$ cat config.mk
export PLATFORM = asap7
export DESIGN_NAME = reg_write_sched
export DESIGN_NICKNAME = d
export VERILOG_FILES = /design/src/rtl/reg_write_sched.sv
export SDC_FILE = /design/constraint.sdc
export NUM_CORES = 1
export LEC_CHECK = 0
export BUFFER_PORTS_ARGS = -buffer_cell BUFx2_ASAP7_75t_R
export CAP_MARGIN = 5
export CORE_MARGIN = 3
export CORE_UTILIZATION = 28
export CORNER = TC
export DETAILED_ROUTE_END_ITERATION = 12
export GPL_TIMING_DRIVEN = 0
export HOLD_SLACK_MARGIN = 10.0
export SKIP_LAST_GASP = 1
export SYNTH_ARGS = -nofsm -noshare
export SYNTH_HDL_FRONTEND = slang
export SYNTH_SLANG_ARGS = --single-unit
$ cat constraint.sdc
# times in ps, capacitances in fF
create_clock -name CLK -period 593 [get_ports CLK]
set_input_delay 177.9 -clock CLK [delete_from_list [all_inputs] [get_ports CLK]]
set_output_delay 177.9 -clock CLK [all_outputs]
set_load 3 [all_outputs]
$ cat src/rtl/reg_write_sched.sv
// Round-robin write scheduler: serialises each accepted word LSB byte first onto a
// shared byte bus and strobes the active-low enable of the target DFFE byte chip.
module reg_write_sched #(
    parameter int NUM_REQ    = 4,
    parameter int NUM_WORDS  = 8,
    parameter int WORD_BYTES = 4,
    parameter int ADDR_W     = 3,
    localparam int ID_W      = (NUM_REQ > 1) ? $clog2(NUM_REQ) : 1,
    localparam int WORD_W    = 8 * WORD_BYTES,
    localparam int CE_W      = NUM_WORDS * WORD_BYTES
) (
    input  logic                      CLK,
    input  logic                      RST,
    input  logic [NUM_REQ-1:0]        req_valid,
    input  logic [NUM_REQ*ADDR_W-1:0] req_addr,
    input  logic [NUM_REQ*WORD_W-1:0] req_data,
    output logic [NUM_REQ-1:0]        req_ready,
    output logic [7:0]                bus_d,
    output logic [CE_W-1:0]           ce_n,
    output logic                      busy,
    output logic [ID_W-1:0]           grant_id,
    output logic                      addr_err
);
    localparam int CNT_W = (WORD_BYTES > 1) ? $clog2(WORD_BYTES) : 1;

    typedef enum logic {IDLE, WRITE} state_t;

    state_t            state_q, state_d;
    logic [CNT_W-1:0]  cnt_q, cnt_d;
    logic [ID_W-1:0]   ptr_q, ptr_d;
    logic [ADDR_W-1:0] addr_q, addr_d;
    logic [WORD_W-1:0] data_q, data_d;
    logic [7:0]        bus_d_q, bus_d_d;
    logic [CE_W-1:0]   ce_n_q, ce_n_d;
    logic              busy_q, busy_d;
    logic [ID_W-1:0]   grant_id_q, grant_id_d;
    logic              addr_err_q, addr_err_d;

    logic              gnt_found;
    logic [ID_W-1:0]   gnt_idx;
    logic [ADDR_W-1:0] sel_addr;
    logic [WORD_W-1:0] sel_data;
    logic [7:0]        next_byte;

    // An out-of-range address decodes to no enable at all.
    function automatic logic [CE_W-1:0] ce_decode(input logic [ADDR_W-1:0] addr,
                                                  input logic [CNT_W-1:0]  idx);
        ce_decode = '1;
        for (int w = 0; w < NUM_WORDS; w++)
            for (int b = 0; b < WORD_BYTES; b++)
                if (addr == ADDR_W'(w) && idx == CNT_W'(b))
                    ce_decode[w*WORD_BYTES + b] = 1'b0;
    endfunction

    // First valid requester at or above ptr, else the lowest valid one (wrap).
    always_comb begin
        // NOTE: every variable gets a default before any branch, so no latch is inferred.
        gnt_found = 1'b0;
        gnt_idx   = '0;
        for (int r = 0; r < NUM_REQ; r++)
            if (!gnt_found && req_valid[r] && ID_W'(r) >= ptr_q) begin
                gnt_found = 1'b1;
                gnt_idx   = ID_W'(r);
            end
        for (int r = 0; r < NUM_REQ; r++)
            if (!gnt_found && req_valid[r]) begin
                gnt_found = 1'b1;
                gnt_idx   = ID_W'(r);
            end
        sel_addr = '0;
        sel_data = '0;
        for (int r = 0; r < NUM_REQ; r++)
            if (gnt_idx == ID_W'(r)) begin
                sel_addr = req_addr[r*ADDR_W +: ADDR_W];
                sel_data = req_data[r*WORD_W +: WORD_W];
            end
    end

    always_comb begin
        state_d    = state_q;
        cnt_d      = cnt_q;
        ptr_d      = ptr_q;
        addr_d     = addr_q;
        data_d     = data_q;
        bus_d_d    = bus_d_q;
        ce_n_d     = '1;
        busy_d     = 1'b0;
        grant_id_d = grant_id_q;
        addr_err_d = 1'b0;
        req_ready  = '0;
        next_byte  = '0;

        unique case (state_q)
            IDLE: begin
                if (gnt_found && !RST) begin
                    req_ready[gnt_idx] = 1'b1;
                    addr_d     = sel_addr;
                    data_d     = sel_data;
                    grant_id_d = gnt_idx;
                    ptr_d      = (gnt_idx == ID_W'(NUM_REQ-1)) ? '0 : gnt_idx + 1'b1;
                    cnt_d      = '0;
                    state_d    = WRITE;
                    busy_d     = 1'b1;
                    bus_d_d    = sel_data[7:0];
                    ce_n_d     = ce_decode(sel_addr, '0);
                    addr_err_d = (int'(sel_addr) >= NUM_WORDS);
                end
            end
            WRITE: begin
                if (cnt_q == CNT_W'(WORD_BYTES-1)) begin
                    state_d = IDLE;
                end else begin
                    cnt_d = cnt_q + 1'b1;
                    for (int b = 0; b < WORD_BYTES; b++)
                        if (cnt_d == CNT_W'(b))
                            next_byte = data_q[8*b +: 8];
                    busy_d  = 1'b1;
                    bus_d_d = next_byte;
                    ce_n_d  = ce_decode(addr_q, cnt_d);
                end
            end
            default: state_d = IDLE;
        endcase
    end

    always_ff @(posedge CLK) begin
        // NOTE: sequential state uses non-blocking assignments so every flop samples pre-edge values.
        if (RST) begin
            state_q    <= IDLE;
            cnt_q      <= '0;
            ptr_q      <= '0;
            bus_d_q    <= '0;
            ce_n_q     <= '1;
            busy_q     <= 1'b0;
            grant_id_q <= '0;
            addr_err_q <= 1'b0;
        end else begin
            state_q    <= state_d;
            cnt_q      <= cnt_d;
            ptr_q      <= ptr_d;
            bus_d_q    <= bus_d_d;
            ce_n_q     <= ce_n_d;
            busy_q     <= busy_d;
            grant_id_q <= grant_id_d;
            addr_err_q <= addr_err_d;
        end
    end

    // NOTE: the word holding registers are only read in WRITE after being loaded, so they carry no reset.
    always_ff @(posedge CLK) begin
        addr_q <= addr_d;
        data_q <= data_d;
    end

    assign bus_d    = bus_d_q;
    assign ce_n     = ce_n_q;
    assign busy     = busy_q;
    assign grant_id = grant_id_q;
    assign addr_err = addr_err_q;

endmodule

$ cat asap7_excerpts/config.mk
# Some lines of asap7/config.mk
# A value set with ?= is a default, which the design's own settings replace.
export DONT_USE_CELLS          = *x1p*_ASAP7* *xp*_ASAP7*
export DONT_USE_CELLS          += SDF* ICG*
export MIN_ROUTING_LAYER       ?= M2
export MIN_CLK_ROUTING_LAYER   ?= M4
export MAX_ROUTING_LAYER       ?= M7
$ cat asap7_excerpts/tech.lef
# Some lines of asap7/lef/asap7_tech_1x_201209.lef
LAYER M1
  TYPE ROUTING ;
  DIRECTION VERTICAL ;
  PITCH 0.036 ;
  WIDTH 0.018 ;
END M1
LAYER M2
  TYPE ROUTING ;
  DIRECTION HORIZONTAL ;
  WIDTH 0.018 ;
  PITCH 0.045 0.036 ;
END M2
LAYER M3
  TYPE ROUTING ;
  DIRECTION VERTICAL ;
  PITCH 0.036 ;
  WIDTH 0.018 ;
END M3
LAYER M4
  TYPE ROUTING ;
  DIRECTION HORIZONTAL ;
  PITCH 0.048 ;
  WIDTH 0.024 ;
END M4
LAYER M5
  TYPE ROUTING ;
  DIRECTION VERTICAL ;
  PITCH 0.048 ;
  WIDTH 0.024 ;
END M5
LAYER M6
  TYPE ROUTING ;
  DIRECTION HORIZONTAL ;
  PITCH 0.064 ;
  WIDTH 0.032 ;
END M6
LAYER M7
  TYPE ROUTING ;
  DIRECTION VERTICAL ;
  PITCH 0.064 ;
  WIDTH 0.032 ;
  TYPE ROUTING ;
  DIRECTION VERTICAL ;
END M7
# Some lines of asap7/lef/asap7sc7p5t_28_R_1x_220121a.lef
SITE asap7sc7p5t
  CLASS CORE ;
  SIZE 0.054 BY 0.270 ;
END asap7sc7p5t
$ cat asap7_excerpts/setRC.tcl
# Some lines of asap7/setRC.tcl
# Resistance in kohm and capacitance in fF, per um of wire. Final timing uses extracted values instead.
set_layer_rc -layer M2 -resistance 4.62311E-02 -capacitance 1.84542E-01
set_layer_rc -layer M3 -resistance 3.63251E-02 -capacitance 1.53955E-01
set_layer_rc -layer M4 -resistance 2.03083E-02 -capacitance 1.89434E-01
set_layer_rc -layer M5 -resistance 1.93005E-02 -capacitance 1.71593E-01
set_layer_rc -layer M6 -resistance 1.18619E-02 -capacitance 1.76146E-01
set_layer_rc -layer M7 -resistance 1.25311E-02 -capacitance 1.47030E-01
set_wire_rc -signal -resistance 3.23151E-02 -capacitance 1.73323E-01
set_wire_rc -clock -resistance 5.13971E-02 -capacitance 1.44549E-01
$ cat asap7_excerpts/cells.lib
/* Excerpt of the cell library that the flow read, with its values unchanged. It holds, for a
   selection of cell families, the type with the most total area after synthesis of the first run.
   It also covers part of the worst setup path after layout of the first run. Delay tables are given
   for some arcs of that path, cut to the rows and columns near its slews and loads. The other
   tables are samples, cut to their first index points. All files have the units and conditions of
   the first. Everything else is left out. */
/* asap7/lib/NLDM/asap7sc7p5t_INVBUF_RVT_TT_nldm_220122.lib.gz */
library (asap7sc7p5t_INVBUF_RVT_TT_nldm_211120) {
  delay_model : table_lookup;
  capacitive_load_unit (1,ff);
  leakage_power_unit : "1pW";
  time_unit : "1ps";
  voltage_unit : "1V";
  nom_temperature : 25;
  nom_voltage : 0.7;
  operating_conditions (PVT_0P7V_25C) {
    process : 1;
    temperature : 25;
    voltage : 0.7;
  }
  lu_table_template (delay_template_7x7_x1) {
    variable_1 : input_net_transition;
    variable_2 : total_output_net_capacitance;
  }
  cell (BUFx2_ASAP7_75t_R) {
    area : 0.0729;
    pin (Y) {
      direction : output;
      function : "A";
      timing () {
        related_pin : "A";
        timing_sense : positive_unate;
        timing_type : combinational;
        cell_fall (delay_template_7x7_x1) {
          index_1 ("5, 10, 20, 40, 80");
          index_2 ("2.88, 5.76, 11.52");
          values ( \
            "21.5177, 26.7805, 36.4587", \
            "23.2247, 28.4881, 38.1668", \
            "26.8191, 32.0155, 41.7962", \
            "33.4216, 38.7057, 48.4234", \
            "42.5447, 48.1008, 57.9234" \
          );
        }
      }
    }
    pin (A) {
      direction : input;
      capacitance : 0.534279;
    }
  }
  cell (BUFx3_ASAP7_75t_R) {
    area : 0.08748;
    pin (Y) {
      direction : output;
      function : "A";
      timing () {
        related_pin : "A";
        timing_sense : positive_unate;
        timing_type : combinational;
        cell_fall (delay_template_7x7_x1) {
          index_1 ("5, 10");
          index_2 ("2.88, 5.76, 11.52");
          values ( \
            "18.8667, 22.6254, 29.2754", \
            "20.5664, 24.3236, 30.9962" \
          );
        }
      }
    }
    pin (A) {
      direction : input;
      capacitance : 0.62959;
    }
  }
}
/* asap7/lib/NLDM/asap7sc7p5t_OA_RVT_TT_nldm_211120.lib.gz */
library (asap7sc7p5t_OA_RVT_TT_nldm_211120) {
  power_lut_template (power_template_7x7_x1) {
    variable_1 : input_transition_time;
    variable_2 : total_output_net_capacitance;
  }
  cell (OA21x2_ASAP7_75t_R) {
    area : 0.10206;
    leakage_power () {
      value : 177.822;
    }
    pin (Y) {
      direction : output;
      function : "(A1 * B) + (A2 * B)";
      internal_power () {
        related_pin : "B";
        when : "(!A1 * A2)";
        rise_power (power_template_7x7_x1) {
          index_1 ("5, 10, 20");
          index_2 ("1.44, 2.88, 5.76");
          values ( \
            "0.171632, 0.179926, 0.188341", \
            "0.167973, 0.176017, 0.184647", \
            "0.163838, 0.167562, 0.176935" \
          );
        }
      }
    }
    pin (A1) {
      direction : input;
      capacitance : 0.554684;
    }
    pin (A2) {
      direction : input;
      capacitance : 0.584891;
    }
    pin (B) {
      direction : input;
      capacitance : 0.572654;
    }
  }
}
/* asap7/lib/NLDM/asap7sc7p5t_SEQ_RVT_TT_nldm_220123.lib */
library (asap7sc7p5t_SEQ_RVT_TT_nldm_220123) {
  power_lut_template (passive_power_template_7x1) {
    variable_1 : input_transition_time;
  }
  cell (DFFHQNx1_ASAP7_75t_R) {
    area : 0.2916;
    leakage_power () {
      value : 229.737;
    }
    pin (QN) {
      direction : output;
      function : "IQN";
    }
    pin (CLK) {
      direction : input;
      capacitance : 0.474736;
      internal_power () {
        when : "(!D * !QN)";
        fall_power (passive_power_template_7x1) {
          index_1 ("5, 10");
          values ( \
            "0.573837, 0.570405" \
          );
        }
      }
    }
    pin (D) {
      direction : input;
      capacitance : 0.558822;
    }
    ff (IQN,IQNN) {
      clocked_on : "CLK";
      next_state : "!D";
    }
  }
}
/* asap7/lib/NLDM/asap7sc7p5t_SIMPLE_RVT_TT_nldm_211120.lib.gz */
library (asap7sc7p5t_SIMPLE_RVT_TT_nldm_211120) {
  lu_table_template (delay_template_7x7_x1) {
    variable_1 : input_net_transition;
    variable_2 : total_output_net_capacitance;
  }
  cell (AND2x2_ASAP7_75t_R) {
    area : 0.08748;
    pin (Y) {
      direction : output;
      function : "(A * B)";
      timing () {
        related_pin : "A";
        timing_sense : positive_unate;
        timing_type : combinational;
        cell_fall (delay_template_7x7_x1) {
          index_1 ("10, 20, 40");
          index_2 ("1.44, 2.88");
          values ( \
            "21.725, 24.9537", \
            "25.4196, 28.5315", \
            "32.0602, 35.2617" \
          );
        }
      }
    }
    pin (A) {
      direction : input;
      capacitance : 0.483326;
    }
    pin (B) {
      direction : input;
      capacitance : 0.526322;
    }
  }
  cell (AND3x1_ASAP7_75t_R) {
    area : 0.08748;
    pin (Y) {
      direction : output;
      function : "(A * B * C)";
      timing () {
        related_pin : "C";
        timing_sense : positive_unate;
        timing_type : combinational;
        cell_fall (delay_template_7x7_x1) {
          index_1 ("20, 40");
          index_2 ("0.72, 1.44");
          values ( \
            "20.4921, 23.1757", \
            "25.9776, 28.7748" \
          );
        }
      }
    }
    pin (A) {
      direction : input;
      capacitance : 0.589755;
    }
    pin (B) {
      direction : input;
      capacitance : 0.553015;
    }
    pin (C) {
      direction : input;
      capacitance : 0.55229;
    }
  }
  cell (NAND2x1_ASAP7_75t_R) {
    area : 0.08748;
    leakage_power () {
      value : 91.2355;
    }
    pin (Y) {
      direction : output;
      function : "(!A) + (!B)";
    }
    pin (A) {
      direction : input;
      capacitance : 0.990183;
    }
    pin (B) {
      direction : input;
      capacitance : 0.990331;
    }
  }
  cell (OR4x2_ASAP7_75t_R) {
    area : 0.11664;
    pin (Y) {
      direction : output;
      function : "(A) + (B) + (C) + (D)";
      timing () {
        related_pin : "C";
        timing_sense : positive_unate;
        timing_type : combinational;
        cell_fall (delay_template_7x7_x1) {
          index_1 ("10, 20, 40, 80");
          index_2 ("1.44, 2.88, 5.76");
          values ( \
            "45.8461, 50.5605, 57.9563", \
            "47.8469, 52.5477, 59.9689", \
            "51.6938, 56.399, 63.8025", \
            "58.6357, 63.4985, 71.0596" \
          );
        }
      }
    }
    pin (A) {
      direction : input;
      capacitance : 0.594252;
    }
    pin (B) {
      direction : input;
      capacitance : 0.551577;
    }
    pin (C) {
      direction : input;
      capacitance : 0.548324;
    }
    pin (D) {
      direction : input;
      capacitance : 0.565738;
    }
  }
}
# == Cells and area after synthesis of the first run, for the excerpt's cell types ==
# synth_cell_usage
cell,n,total_area_um2
DFFHQNx1,82,23.911
OA21x2,49,5.001
NAND2x1,56,4.899
AND2x2,22,1.925
BUFx2,25,1.822
BUFx3,10,0.875
AND3x1,6,0.525
other types (24),260,24.903
all cells,510,63.860

# == Worst setup path after layout of the first run, arc by arc ==
# With extracted wires. A load is pins plus wire; the timer also models wire resistance, so a delay can differ from the table's value at that load.
# layout_launch
path_type,input-to-output
port_arrival_ps,177.9
# layout_arcs
cell,pins,edges,wire_delay_in_ps,in_slew_ps,fanout,output_load_fF,arc_delay_ps
BUFx2,A to Y,fall to fall,0.1,0.2,7,5.44,24.1
OR4x2,C to Y,fall to fall,0.9,24.2,5,5.54,59.5
AND3x1,C to Y,fall to fall,1.6,33.7,1,0.74,24.3
BUFx3,A to Y,fall to fall,0.1,9.0,8,7.19,25.3
BUFx2,A to Y,fall to fall,0.8,21.7,10,8.60,35.9
AND2x2,A to Y,fall to fall,3.0,37.5,1,0.64,29.5
BUFx2,A to Y,fall to fall,0.0,9.2,1,3.61,24.0
# layout_path_end
t_arrival_ps,407.6
required_time_ps,415.1
path_slack_ps,7.5

==> tab_implementation.tex, run 1 <==
\begin{tabular}{lr}
\hline
Metric & Value \\
\hline
\multicolumn{2}{l}{\textbf{GRT}} \\
GRT Residual Overflow & 0 \\
Global-route wire length before repair & around 3.1 mm \\
Pin count of the biggest net entering global routing & 29 \\
All-Layer GR Usage & under 10\% \\
Via count of the first global-routing pass & $\sim$5100 \\
\multicolumn{2}{l}{\textbf{Worst setup path}} \\
R2R setup slack & 257 ps \\
Endpoint of the most critical register-to-register path & data\_q[19]\$\_DFFE\_PP\_ \\
Largest fanout on the critical path & 10 \\
Most common cell type on the critical path & BUFx2 \\
Start-to-end type of the worst setup path & in2out \\
Critical Path, Cell by Cell & BUFx2 > OR4x2 > AND3x1 > BUFx3 > BUFx2 > AND2x2 > BUFx2 \\
Delay of the slowest cell on the worst path & just under 60 ps \\
Depth of the most critical reg-to-reg path & 9 \\
Endpoint required time on the critical path & 415 ps \\
Arrival time at the worst endpoint & 408 ps \\
Crit path max-delay family & simple AND/OR/NAND/NOR gates \\
Origin of the critical flop-to-flop path & ptr\_q[1]\$\_SDFFE\_PP0P\_ \\
Crit. End Element & output pin \\
Crit start category & primary input \\
Slowest library cell on the worst path & OR4x2 \\
Crit path buffers/inverters & 4 \\
\multicolumn{2}{l}{\textbf{Floorplanning}} \\
Starting density of the core & around 29\% \\
Number of cell rows & 55 \\
Die outline width & about 21 um \\
Top-level port count & approximately 190 \\
Core region area & 224 um2 \\
Die Height & around 21 um \\
Area of the die & 445 um2 \\
\multicolumn{2}{l}{\textbf{Power and ir drop}} \\
Share of total power consumed by net switching & a little under a third \\
Relative contribution of combinational cells to total power & 36.2\% \\
Overall power & 593 uW \\
Max IR drop VDD & between 0.002 and 0.0025 V \\
Relative contribution of sequential cells to total power & between 30\% and 40\% \\
Power density over cell area & between 7000 and 8000 nW/um2 \\
Standby leakage power & 71.7 nW \\
Share of power burned in the clock network & between 20 and 25\% \\
Net switching power figure & roughly 180 uW \\
Internal power & between 400 and 500 uW \\
\multicolumn{2}{l}{\textbf{STA}} \\
Actual transition at the worst max-transition pin & roughly 75 ps \\
Pins over their slew limit & 0 \\
Tmin final & $\sim$590 ps \\
Fin Setup TNS & 0 ps \\
Final setup violating endpoints & 0 \\
Clock Skews & around 4.7 ps \\
Final worst-path cycle share & 98.7\% \\
Number of hold violations in the final report & 0 \\
Unrepaired setup endpoints after global routing & false \\
Slew headroom & approximately three quarters \\
Achievable Freq & about 1.7 GHz \\
\multicolumn{2}{l}{\textbf{Final layout}} \\
Total of fill cells in the finished design & 1191 \\
Leading cell types in the layout, fill and taps excluded & BUFx2, DFFHQNx1, INVx1, NAND2x1, OA21x2 \\
Most frequent standard cell in the layout excluding fill and tap cells & BUFx2 \\
Area of all sequential standard cells & about 24 um2 \\
Multi-input combinational cell area & 33.2 um2 \\
Final core utilization & between 30\% and 40\% \\
\# nets final & $\sim$860 \\
Antenna Diode Count & 0 \\
Ratio of cells with drive above 1 in the final layout & between 50\% and 60\% \\
Relative area change from synthesis to final layout & 30.8\% \\
\multicolumn{2}{l}{\textbf{Clock tree}} \\
Master cell of the clock root buffer & BUFx4 \\
Number of cells upsized or downsized after cts & 0 \\
CTS H-tree depth & 3 \\
Clock tree from TritonCTS & done \\
Cts bufs inserted & 9 \\
Sink Count & just over 80 \\
Clock-pin slew on the worst setup and hold paths & approximately 25 ps \\
Post-CTS setup buffers & 0 \\
Max Root-Sink Buffers & 2 \\
CTS hold repair buffers & 0 \\
Clock insertion delay at the later pin of the skew report & approximately 65 ps \\
\multicolumn{2}{l}{\textbf{Placed design}} \\
Number of buffers inserted by port buffering & between 150 and 200 \\
Half-perimeter wire length of the detailed placement result & between 1.5 and 2 mm \\
Global placer's final weighted congestion & roughly 0.57 \\
\multicolumn{2}{l}{\textbf{Drt}} \\
Wire length reported by the detailed router & 2.26 mm \\
Via count & 5419 \\
Final antenna-violating net count & 0 \\
DRT iter0 DRCs & about 110 \\
Count of unresolved DRC violations after routing & 0 \\
Vias per cell & about 6.6 \\
Drt pass-1 iters & 4 \\
Routed length per placed instance & roughly 2.7 um \\
\multicolumn{2}{l}{\textbf{Synth}} \\
Simple logic cell fraction of the synthesized area & a little over 20\% \\
Combinational family with the most area after synthesis & compound AO/OA/AOI/OAI gates \\
Average size of a mapped cell & approximately 0.13 um2 \\
XOR/XNOR share of the synthesized area & 0\% \\
Gate Count Post-Synth & 510 \\
Synth cell types & 31 \\
Portion of the post-synthesis area used by sequential elements & around 37\% \\
Complex-gate fraction of the synthesized area & between 30\% and 40\% \\
Mapped Area & approximately 64 um2 \\
Mapped Nets & between 600 and 700 \\
Adder-cell share of the synthesized area & 0\% \\
Synthesis Warnings & 1 \\
FF+latch count, synth & approximately 80 \\
\multicolumn{2}{l}{\textbf{Flow run}} \\
Max Cap Violations & 0 \\
\multicolumn{2}{l}{\textbf{Min path}} \\
Worst hold endpoint & data\_q[3]\$\_DFFE\_PP\_ \\
Number of stages on the worst hold path & 1 \\
HP Class & reg2reg \\
Startpoint of the most critical hold path & data\_q[3]\$\_DFFE\_PP\_ \\
\multicolumn{2}{l}{\textbf{Outcome}} \\
Run status & finished, final reports clean \\
\hline
\end{tabular}
worst max-delay path by stage:
| stage | startpoint | to | slack [ps] | depth (start not counted) |
|---|---|---|---|---|
| global placement | req_valid[1] | req_ready[2] | -24 | 9 |
| floorplan | req_valid[3] | req_ready[2] | 41 | 8 |
| global route | req_valid[0] | req_ready[0] | 3 | 7 |
| detailed placement | req_valid[1] | req_ready[2] | -25 | 9 |
| finish | req_valid[0] | req_ready[2] | 8 | 7 |
| CTS | req_valid[0] | req_ready[2] | 7 | 7 |
layout make-up:
class / instances / area share [%]
inverter: 75 / 3.98
tie: 1 / 0.0524
multi-input combinational: 312 / 39.8
clock buffer: 14 / 3.06
timing repair buffer: 191 / 16.7
sequential: 82 / 28.6
buffer: 37 / 3.79
tap: 110 / 3.84
clock inverter: 2 / 0.209
flip-flops by register name, summed over array words and instances (netlist names):
name and cells:
addr_q 3, bus_d 8, busy 1, ce_n 32, cnt_q 2, data_q 32, grant_id 2, ptr_q 2
cells in the mapped netlist:
library cell  instances  area, um2
AOI221x1              2      0.408
OR3x1                32       2.80
AO221x1               5      0.729
NOR2x1                4      0.350
AO222x2              27       4.72
NAND2x2               1      0.146
AO32x1                4      0.467
OAI21x1               5      0.583
AND4x1                8      0.816
AOI211x1              3      0.525
AO21x1               26       2.27
OR2x2                 6      0.525
BUFx3                10      0.875
OA211x2              33       3.85
AND3x1                6      0.525
OR4x1                12       1.22
BUFx2                25       1.82
BUFx4                 1      0.102
TIELOx1               1     0.0437
AO221x2               1      0.160
BUFx6f                4      0.583
DFFHQNx1             82       23.9
OA21x2               49       5.00
INVx1                74       3.24
AO22x1                6      0.787
NAND2x1              56       4.90
INVx4                 1     0.0875
AND2x2               22       1.92
AO21x2                1      0.102
OAI22x1               1      0.146
AOI21x1               2      0.233
worst reg2reg max path, delay by kind of cell, from the launching register on:
family          cells  stage delay, ps
compound gates      5             156
buf+inv             4             118
flops               1              58
cells by family (layout without fill, tap and decap cells):
kind of cell	count (synthesis)	count (layout)
simple gates	147	147
compound gates	165	165
other cells	1	1
flops	82	82
buf+inv	115	319
power groups by stage:
stage / Sequential (mW) / Clock (mW) / Combinational (mW)
floorplan: 0.236 / 0 / 0.168
global placement: 0.238 / 0 / 0.216
detailed placement: 0.238 / 0 / 0.217
CTS: 0.231 / 0.149 / 0.217
global route: 0.233 / 0.153 / 0.226
finish: 0.231 / 0.147 / 0.215
layer usage:
layer  vias to the layer above  GRT usage, %  routed length [um]
M4                         117          5.21                 373
M3                         323          9.31                 858
M2                        2770          10.6                 771
M7                           -             0                   0
M5                           4          4.13                 256
M1                        2205             -                   -
M6                           0             0                   0
through the flow:
step                setup slack [ps]  cells  hold WS [ps]  instance area (um2)
floorplan                       41.3    510          51.6                 63.9
global route                    2.63    824          54.9                 83.5
detailed placement             -24.9    811          54.1                 81.0
finish                          7.54    824          53.7                 83.5
CTS                             7.36    825          53.7                 83.6
global placement               -24.2    811          53.3                 81.0
(Power assumes the default switching activity.)
==> run 2: changes to the inputs <==
--- a/config.mk
+++ b/config.mk
@@ -8,7 +8,7 @@
 export BUFFER_PORTS_ARGS = -buffer_cell BUFx2_ASAP7_75t_R
 export CAP_MARGIN = 5
 export CORE_MARGIN = 3
-export CORE_UTILIZATION = 28
+export CORE_UTILIZATION = 35
 export CORNER = TC
 export DETAILED_ROUTE_END_ITERATION = 12
 export GPL_TIMING_DRIVEN = 0
==> tab_implementation.tex, run 2 (synthesis results as in run 1) <==
\begin{tabular}{lr}
\hline
Metric & Value \\
\hline
\multicolumn{2}{l}{\textbf{Clock tree}} \\
Master cell of the clock root buffer & BUFx4 \\
CTS hold repair buffers & 0 \\
Clock-pin slew on the worst setup and hold paths & roughly 25 ps \\
Number of cells upsized or downsized after cts & 0 \\
Post-CTS setup buffers & 0 \\
Clock insertion delay at the later pin of the skew report & about 65 ps \\
CTS H-tree depth & 3 \\
Max Root-Sink Buffers & 2 \\
Clock tree from TritonCTS & done \\
Sink Count & slightly above 80 \\
Cts bufs inserted & 9 \\
\multicolumn{2}{l}{\textbf{STA}} \\
Final setup violating endpoints & 0 \\
Achievable Freq & roughly 1.7 GHz \\
Number of hold violations in the final report & 0 \\
Actual transition at the worst max-transition pin & between 70 and 80 ps \\
Fin Setup TNS & 0 ps \\
Final worst-path cycle share & a little over nine tenths \\
Clock Skews & 3.92 ps \\
Final critical-path setup slack & roughly 8 ps \\
Tmin final & 585 ps \\
Unrepaired setup endpoints after global routing & false \\
Slew headroom & between 70\% and 80\% \\
Pins over their slew limit & 0 \\
\multicolumn{2}{l}{\textbf{GRT}} \\
GRT Residual Overflow & 0 \\
Via count of the first global-routing pass & 5499 \\
Pin count of the biggest net entering global routing & 29 \\
All-Layer GR Usage & between 6 and 7\% \\
Global-route wire length before repair & $\sim$3.2 mm \\
\multicolumn{2}{l}{\textbf{Worst setup path}} \\
Endpoint required time on the critical path & 415 ps \\
Arrival time at the worst endpoint & around 410 ps \\
Crit start category & primary input \\
Crit. End Element & output pin \\
Start-to-end type of the worst setup path & in2out \\
Largest fanout on the critical path & 10 \\
Origin of the critical flop-to-flop path & ptr\_q[1]\$\_SDFFE\_PP0P\_ \\
Endpoint of the most critical register-to-register path & data\_q[9]\$\_DFFE\_PP\_ \\
R2R setup slack & $\sim$260 ps \\
Depth of the most critical reg-to-reg path & 9 \\
\multicolumn{2}{l}{\textbf{Power and ir drop}} \\
Power density over cell area & between 6000 and 7000 nW/um2 \\
Overall power & 558 uW \\
Standby leakage power & $\sim$70 nW \\
Max IR drop VDD & around 0.0016 V \\
\multicolumn{2}{l}{\textbf{Drt}} \\
Drt pass-1 iters & 4 \\
Wire length reported by the detailed router & 2.18 mm \\
Routed length per placed instance & 2.68 um \\
Via count & between 5000 and 6000 \\
Vias per cell & between 6 and 7 \\
Final antenna-violating net count & 0 \\
DRT iter0 DRCs & 166 \\
Count of unresolved DRC violations after routing & 0 \\
\multicolumn{2}{l}{\textbf{Final layout}} \\
Ratio of cells with drive above 1 in the final layout & a little over half \\
Final Instance Area & a little over 80 um2 \\
Most frequent standard cell in the layout excluding fill and tap cells & BUFx2 \\
Relative area change from synthesis to final layout & 29.0\% \\
Antenna Diode Count & 0 \\
Final non-filler cell total & just over 800 \\
Leading cell types in the layout, fill and taps excluded & BUFx2, DFFHQNx1, INVx1, NAND2x1, OA21x2 \\
\# nets final & roughly 860 \\
Area of all sequential standard cells & 23.9 um2 \\
Multi-input combinational cell area & between 30 and 40 um2 \\
Total of fill cells in the finished design & 990 \\
\multicolumn{2}{l}{\textbf{Outcome}} \\
Run status & finished, final reports clean \\
\multicolumn{2}{l}{\textbf{Floorplanning}} \\
Die Height & between 15 and 20 um \\
Die outline width & roughly 20 um \\
Starting density of the core & 35.9\% \\
Top-level port count & 194 \\
Area of the die & roughly 380 um2 \\
Core region area & about 180 um2 \\
Number of cell rows & 49 \\
\multicolumn{2}{l}{\textbf{Min path}} \\
Startpoint of the most critical hold path & data\_q[3]\$\_DFFE\_PP\_ \\
HP Class & reg2reg \\
Worst hold endpoint & data\_q[3]\$\_DFFE\_PP\_ \\
Number of stages on the worst hold path & 1 \\
\multicolumn{2}{l}{\textbf{Flow run}} \\
Max Cap Violations & 0 \\
\multicolumn{2}{l}{\textbf{Placed design}} \\
Placed cell count & 799 \\
Number of buffers inserted by port buffering & 191 \\
Post-Place Worst Slack & -24.9 ps \\
Half-perimeter wire length of the detailed placement result & 1.88 mm \\
Placed standard-cell area & 80.6 um2 \\
Global placer's final weighted congestion & about 0.59 \\
\hline
\end{tabular}
run 2: cell types whose count changed in the layout (fill, tap and decap cells not counted):
cell    change
BUFx2       +1
INVx5       +2
BUFx24      -2
BUFx10      -1
run 2: per-layer routing:
layer / routed length [um] / part of all wire (%) / vias to the layer above / GRT usage, %
M7: 0 / 0 / - / 0
M6: 0 / 0 / 2 / 0
M5: 305 / 14 / 2 / 5.80
M4: 355 / 16 / 148 / 5.52
M3: 852 / 39 / 399 / 11.2
M2: 664 / 30 / 2795 / 11.2
M1: - / - / 2205 / -
run 2: how the worst max path moves through the flow:
| stage | from | to | slack [ps] |
|---|---|---|---|
| global route | req_valid[0] | req_ready[2] | 0.3 |
| finish | req_valid[0] | req_ready[2] | 8 |
| detailed placement | req_valid[1] | req_ready[2] | -25 |
| global placement | req_valid[1] | req_ready[2] | -24 |
| CTS | req_valid[0] | req_ready[2] | 6 |
| floorplan | req_valid[3] | req_ready[2] | 41 |
run 2: worst max-delay path, cell delays in order:
cell	delay [ps]
BUFx2	25
OR4x2	59
AND3x1	24
BUFx3	25
BUFx2	37
AND2x2	29
BUFx2	24
run 2: stage by stage:
step / util (%) / hold WS [ps]
floorplan: - / 51.6
global placement: 45.3 / 53.2
detailed placement: 45.3 / 53.9
CTS: 46.3 / 53.5
global route: 46.3 / 55.8
finish: 46.3 / 53.2
run 2: report_power, final:
group / internal, mW / switching (mW) / leakage, nW / total (mW)
clock network: 0.0526 / 0.0591 / 2.46 / 0.112
logic: 0.111 / 0.104 / 49.6 / 0.215
registers: 0.214 / 0.0168 / 18.2 / 0.231
run 2: cell type report:
class	instances	share of cell area, %
Sequential cell	82	29.0
Clock buffer	12	1.88
Tie cell	1	0.0531
Buffer	37	3.84
Multi-Input combinational cell	312	40.3
Clock inverter	4	0.460
Inverter	75	4.04
Timing Repair Buffer	191	16.9
Tap cell	98	3.47
==> run 3: changes to the inputs <==
--- a/config.mk
+++ b/config.mk
@@ -5,12 +5,12 @@
 export SDC_FILE = /design/constraint.sdc
 export NUM_CORES = 1
 export LEC_CHECK = 0
-export BUFFER_PORTS_ARGS = -buffer_cell BUFx2_ASAP7_75t_R
 export CAP_MARGIN = 5
 export CORE_MARGIN = 3
 export CORE_UTILIZATION = 35
 export CORNER = TC
 export DETAILED_ROUTE_END_ITERATION = 12
+export DONT_BUFFER_PORTS = 1
 export GPL_TIMING_DRIVEN = 0
 export HOLD_SLACK_MARGIN = 10.0
 export SKIP_LAST_GASP = 1
==> tab_implementation.tex, run 3 (synthesis results as in run 1) <==
\begin{tabular}{lr}
\hline
Metric & Value \\
\hline
\multicolumn{2}{l}{\textbf{Worst setup path}} \\
Crit start category & primary input \\
Crit. End Element & output pin \\
Largest fanout on the critical path & 10 \\
Slowest library cell on the worst path & BUFx2 \\
Start-to-end type of the worst setup path & in2out \\
Endpoint required time on the critical path & 415 ps \\
Crit path buffers/inverters & 4 \\
Arrival time at the worst endpoint & 408 ps \\
Delay of the slowest cell on the worst path & between 40 and 50 ps \\
Most common cell type on the critical path & BUFx2 \\
Crit path max-delay family & buffers and inverters \\
Critical Path, Cell by Cell & BUFx6f > NOR2x1 > AO21x1 > OA211x2 > BUFx3 > BUFx2 > BUFx2 > AND2x2 \\
\multicolumn{2}{l}{\textbf{STA}} \\
Achievable Freq & 1.71 GHz \\
Unrepaired setup endpoints after global routing & false \\
Tmin final & approximately 600 ps \\
Fin Setup TNS & 0 ps \\
Slew headroom & between 70\% and 80\% \\
Number of hold violations in the final report & 0 \\
Final worst-path cycle share & slightly below 100\% \\
Final critical-path setup slack & 6.94 ps \\
Worst Hold Margin & between 50 and 60 ps \\
Actual transition at the worst max-transition pin & about 66 ps \\
Clock Skews & 4.76 ps \\
Final setup violating endpoints & 0 \\
Pins over their slew limit & 0 \\
\multicolumn{2}{l}{\textbf{Final layout}} \\
Most frequent standard cell in the layout excluding fill and tap cells & DFFHQNx1 \\
Antenna Diode Count & 0 \\
Leading cell types in the layout, fill and taps excluded & DFFHQNx1, INVx1, NAND2x1, OA21x2, OA211x2 \\
Relative area change from synthesis to final layout & 7.79\% \\
Final Instance Area & $\sim$70 um2 \\
Ratio of cells with drive above 1 in the final layout & a little under two fifths \\
\# nets final & between 600 and 700 \\
Total of fill cells in the finished design & about 890 \\
\multicolumn{2}{l}{\textbf{Clock tree}} \\
CTS H-tree depth & 3 \\
Number of cells upsized or downsized after cts & 0 \\
Sink Count & 82 \\
Clock tree from TritonCTS & done \\
Clock-pin slew on the worst setup and hold paths & 27 ps \\
Clock insertion delay at the later pin of the skew report & between 60 and 70 ps \\
CTS hold repair buffers & 0 \\
Master cell of the clock root buffer & BUFx4 \\
Post-CTS setup buffers & 0 \\
Cts bufs inserted & 9 \\
Max Root-Sink Buffers & 2 \\
\multicolumn{2}{l}{\textbf{Floorplanning}} \\
Number of cell rows & 49 \\
Starting density of the core & between 30\% and 40\% \\
Top-level port count & about 190 \\
Die outline width & 19.5 um \\
Die Height & between 15 and 20 um \\
Core region area & $\sim$180 um2 \\
Area of the die & around 380 um2 \\
\multicolumn{2}{l}{\textbf{Outcome}} \\
Run status & finished, final reports clean \\
\multicolumn{2}{l}{\textbf{GRT}} \\
All-Layer GR Usage & roughly 6.3\% \\
Pin count of the biggest net entering global routing & 16 \\
Via count of the first global-routing pass & about 4600 \\
GRT Residual Overflow & 0 \\
Global-route wire length before repair & 2.88 mm \\
\multicolumn{2}{l}{\textbf{Drt}} \\
Count of unresolved DRC violations after routing & 0 \\
DRT iter0 DRCs & approximately 180 \\
Vias per cell & slightly below 8 \\
Drt pass-1 iters & 4 \\
Routed length per placed instance & between 3 and 4 um \\
Wire length reported by the detailed router & 2.08 mm \\
Final antenna-violating net count & 0 \\
Via count & around 4900 \\
\multicolumn{2}{l}{\textbf{Placed design}} \\
Placed standard-cell area & roughly 67 um2 \\
Half-perimeter wire length of the detailed placement result & $\sim$1.8 mm \\
Global placer's final weighted congestion & $\sim$0.57 \\
Number of buffers inserted by port buffering & 0 \\
Post-Place Worst Slack & $\sim$10 ps \\
\multicolumn{2}{l}{\textbf{Power and ir drop}} \\
Overall power & roughly 520 uW \\
Power density over cell area & between 7000 and 8000 nW/um2 \\
Max IR drop VDD & $\sim$0.0018 V \\
Standby leakage power & $\sim$55 nW \\
\multicolumn{2}{l}{\textbf{Min path}} \\
HP Class & reg2reg \\
\multicolumn{2}{l}{\textbf{Flow run}} \\
Max Cap Violations & 0 \\
\hline
\end{tabular}
run 3: cell types whose count changed in the layout (fill, tap and decap cells not counted), sizes merged:
cell     delta
CKINVDC     +2
BUF       -190
run 3: layer usage:
layer | wire length (um) | global-route usage (%)
M2 | 624 | 10.3
M4 | 357 | 5.51
M6 | 0 | 0
M3 | 773 | 9.96
M5 | 318 | 5.83
M7 | 5 | 0
run 3: cell type report:
cell class              instances  area (um2)  share of cell area, %
plain buffers                  40        3.38                   4.91
multi-input cells             312        33.2                   48.2
inverters                      75        3.32                   4.83
clock buffers                  10        1.12                   1.63
clock inverters                 6       0.991                   1.44
flip-flops and latches         82        23.9                   34.7
well taps                      98        2.86                   4.15
tie cells                       1      0.0437                 0.0635
run 3: final timing paths:
check,from,to,slack (ps),cells after the start
setup / recovery,req_valid[3],req_ready[2],7,8
hold / removal,data_q[3]$_DFFE_PP_,data_q[3]$_DFFE_PP_,54,1
setup reg to reg,ptr_q[0]$_SDFFE_PP0P_,data_q[9]$_DFFE_PP_,268,9
hold reg to reg,data_q[3]$_DFFE_PP_,data_q[3]$_DFFE_PP_,54,1
run 3: through the flow:
step	cells	utilization, %
after floorplan	510	-
after global placement	608	37.5
after detailed placement	608	37.5
after CTS	624	38.7
after global routing	624	38.7
final	624	38.7
run 3: power by group:
group	leakage, nW	switching, mW	internal [mW]	total, mW
sequential	18.2	0.0169	0.214	0.231
combinational	34.3	0.0973	0.0937	0.191
clock	2.06	0.0615	0.0404	0.102
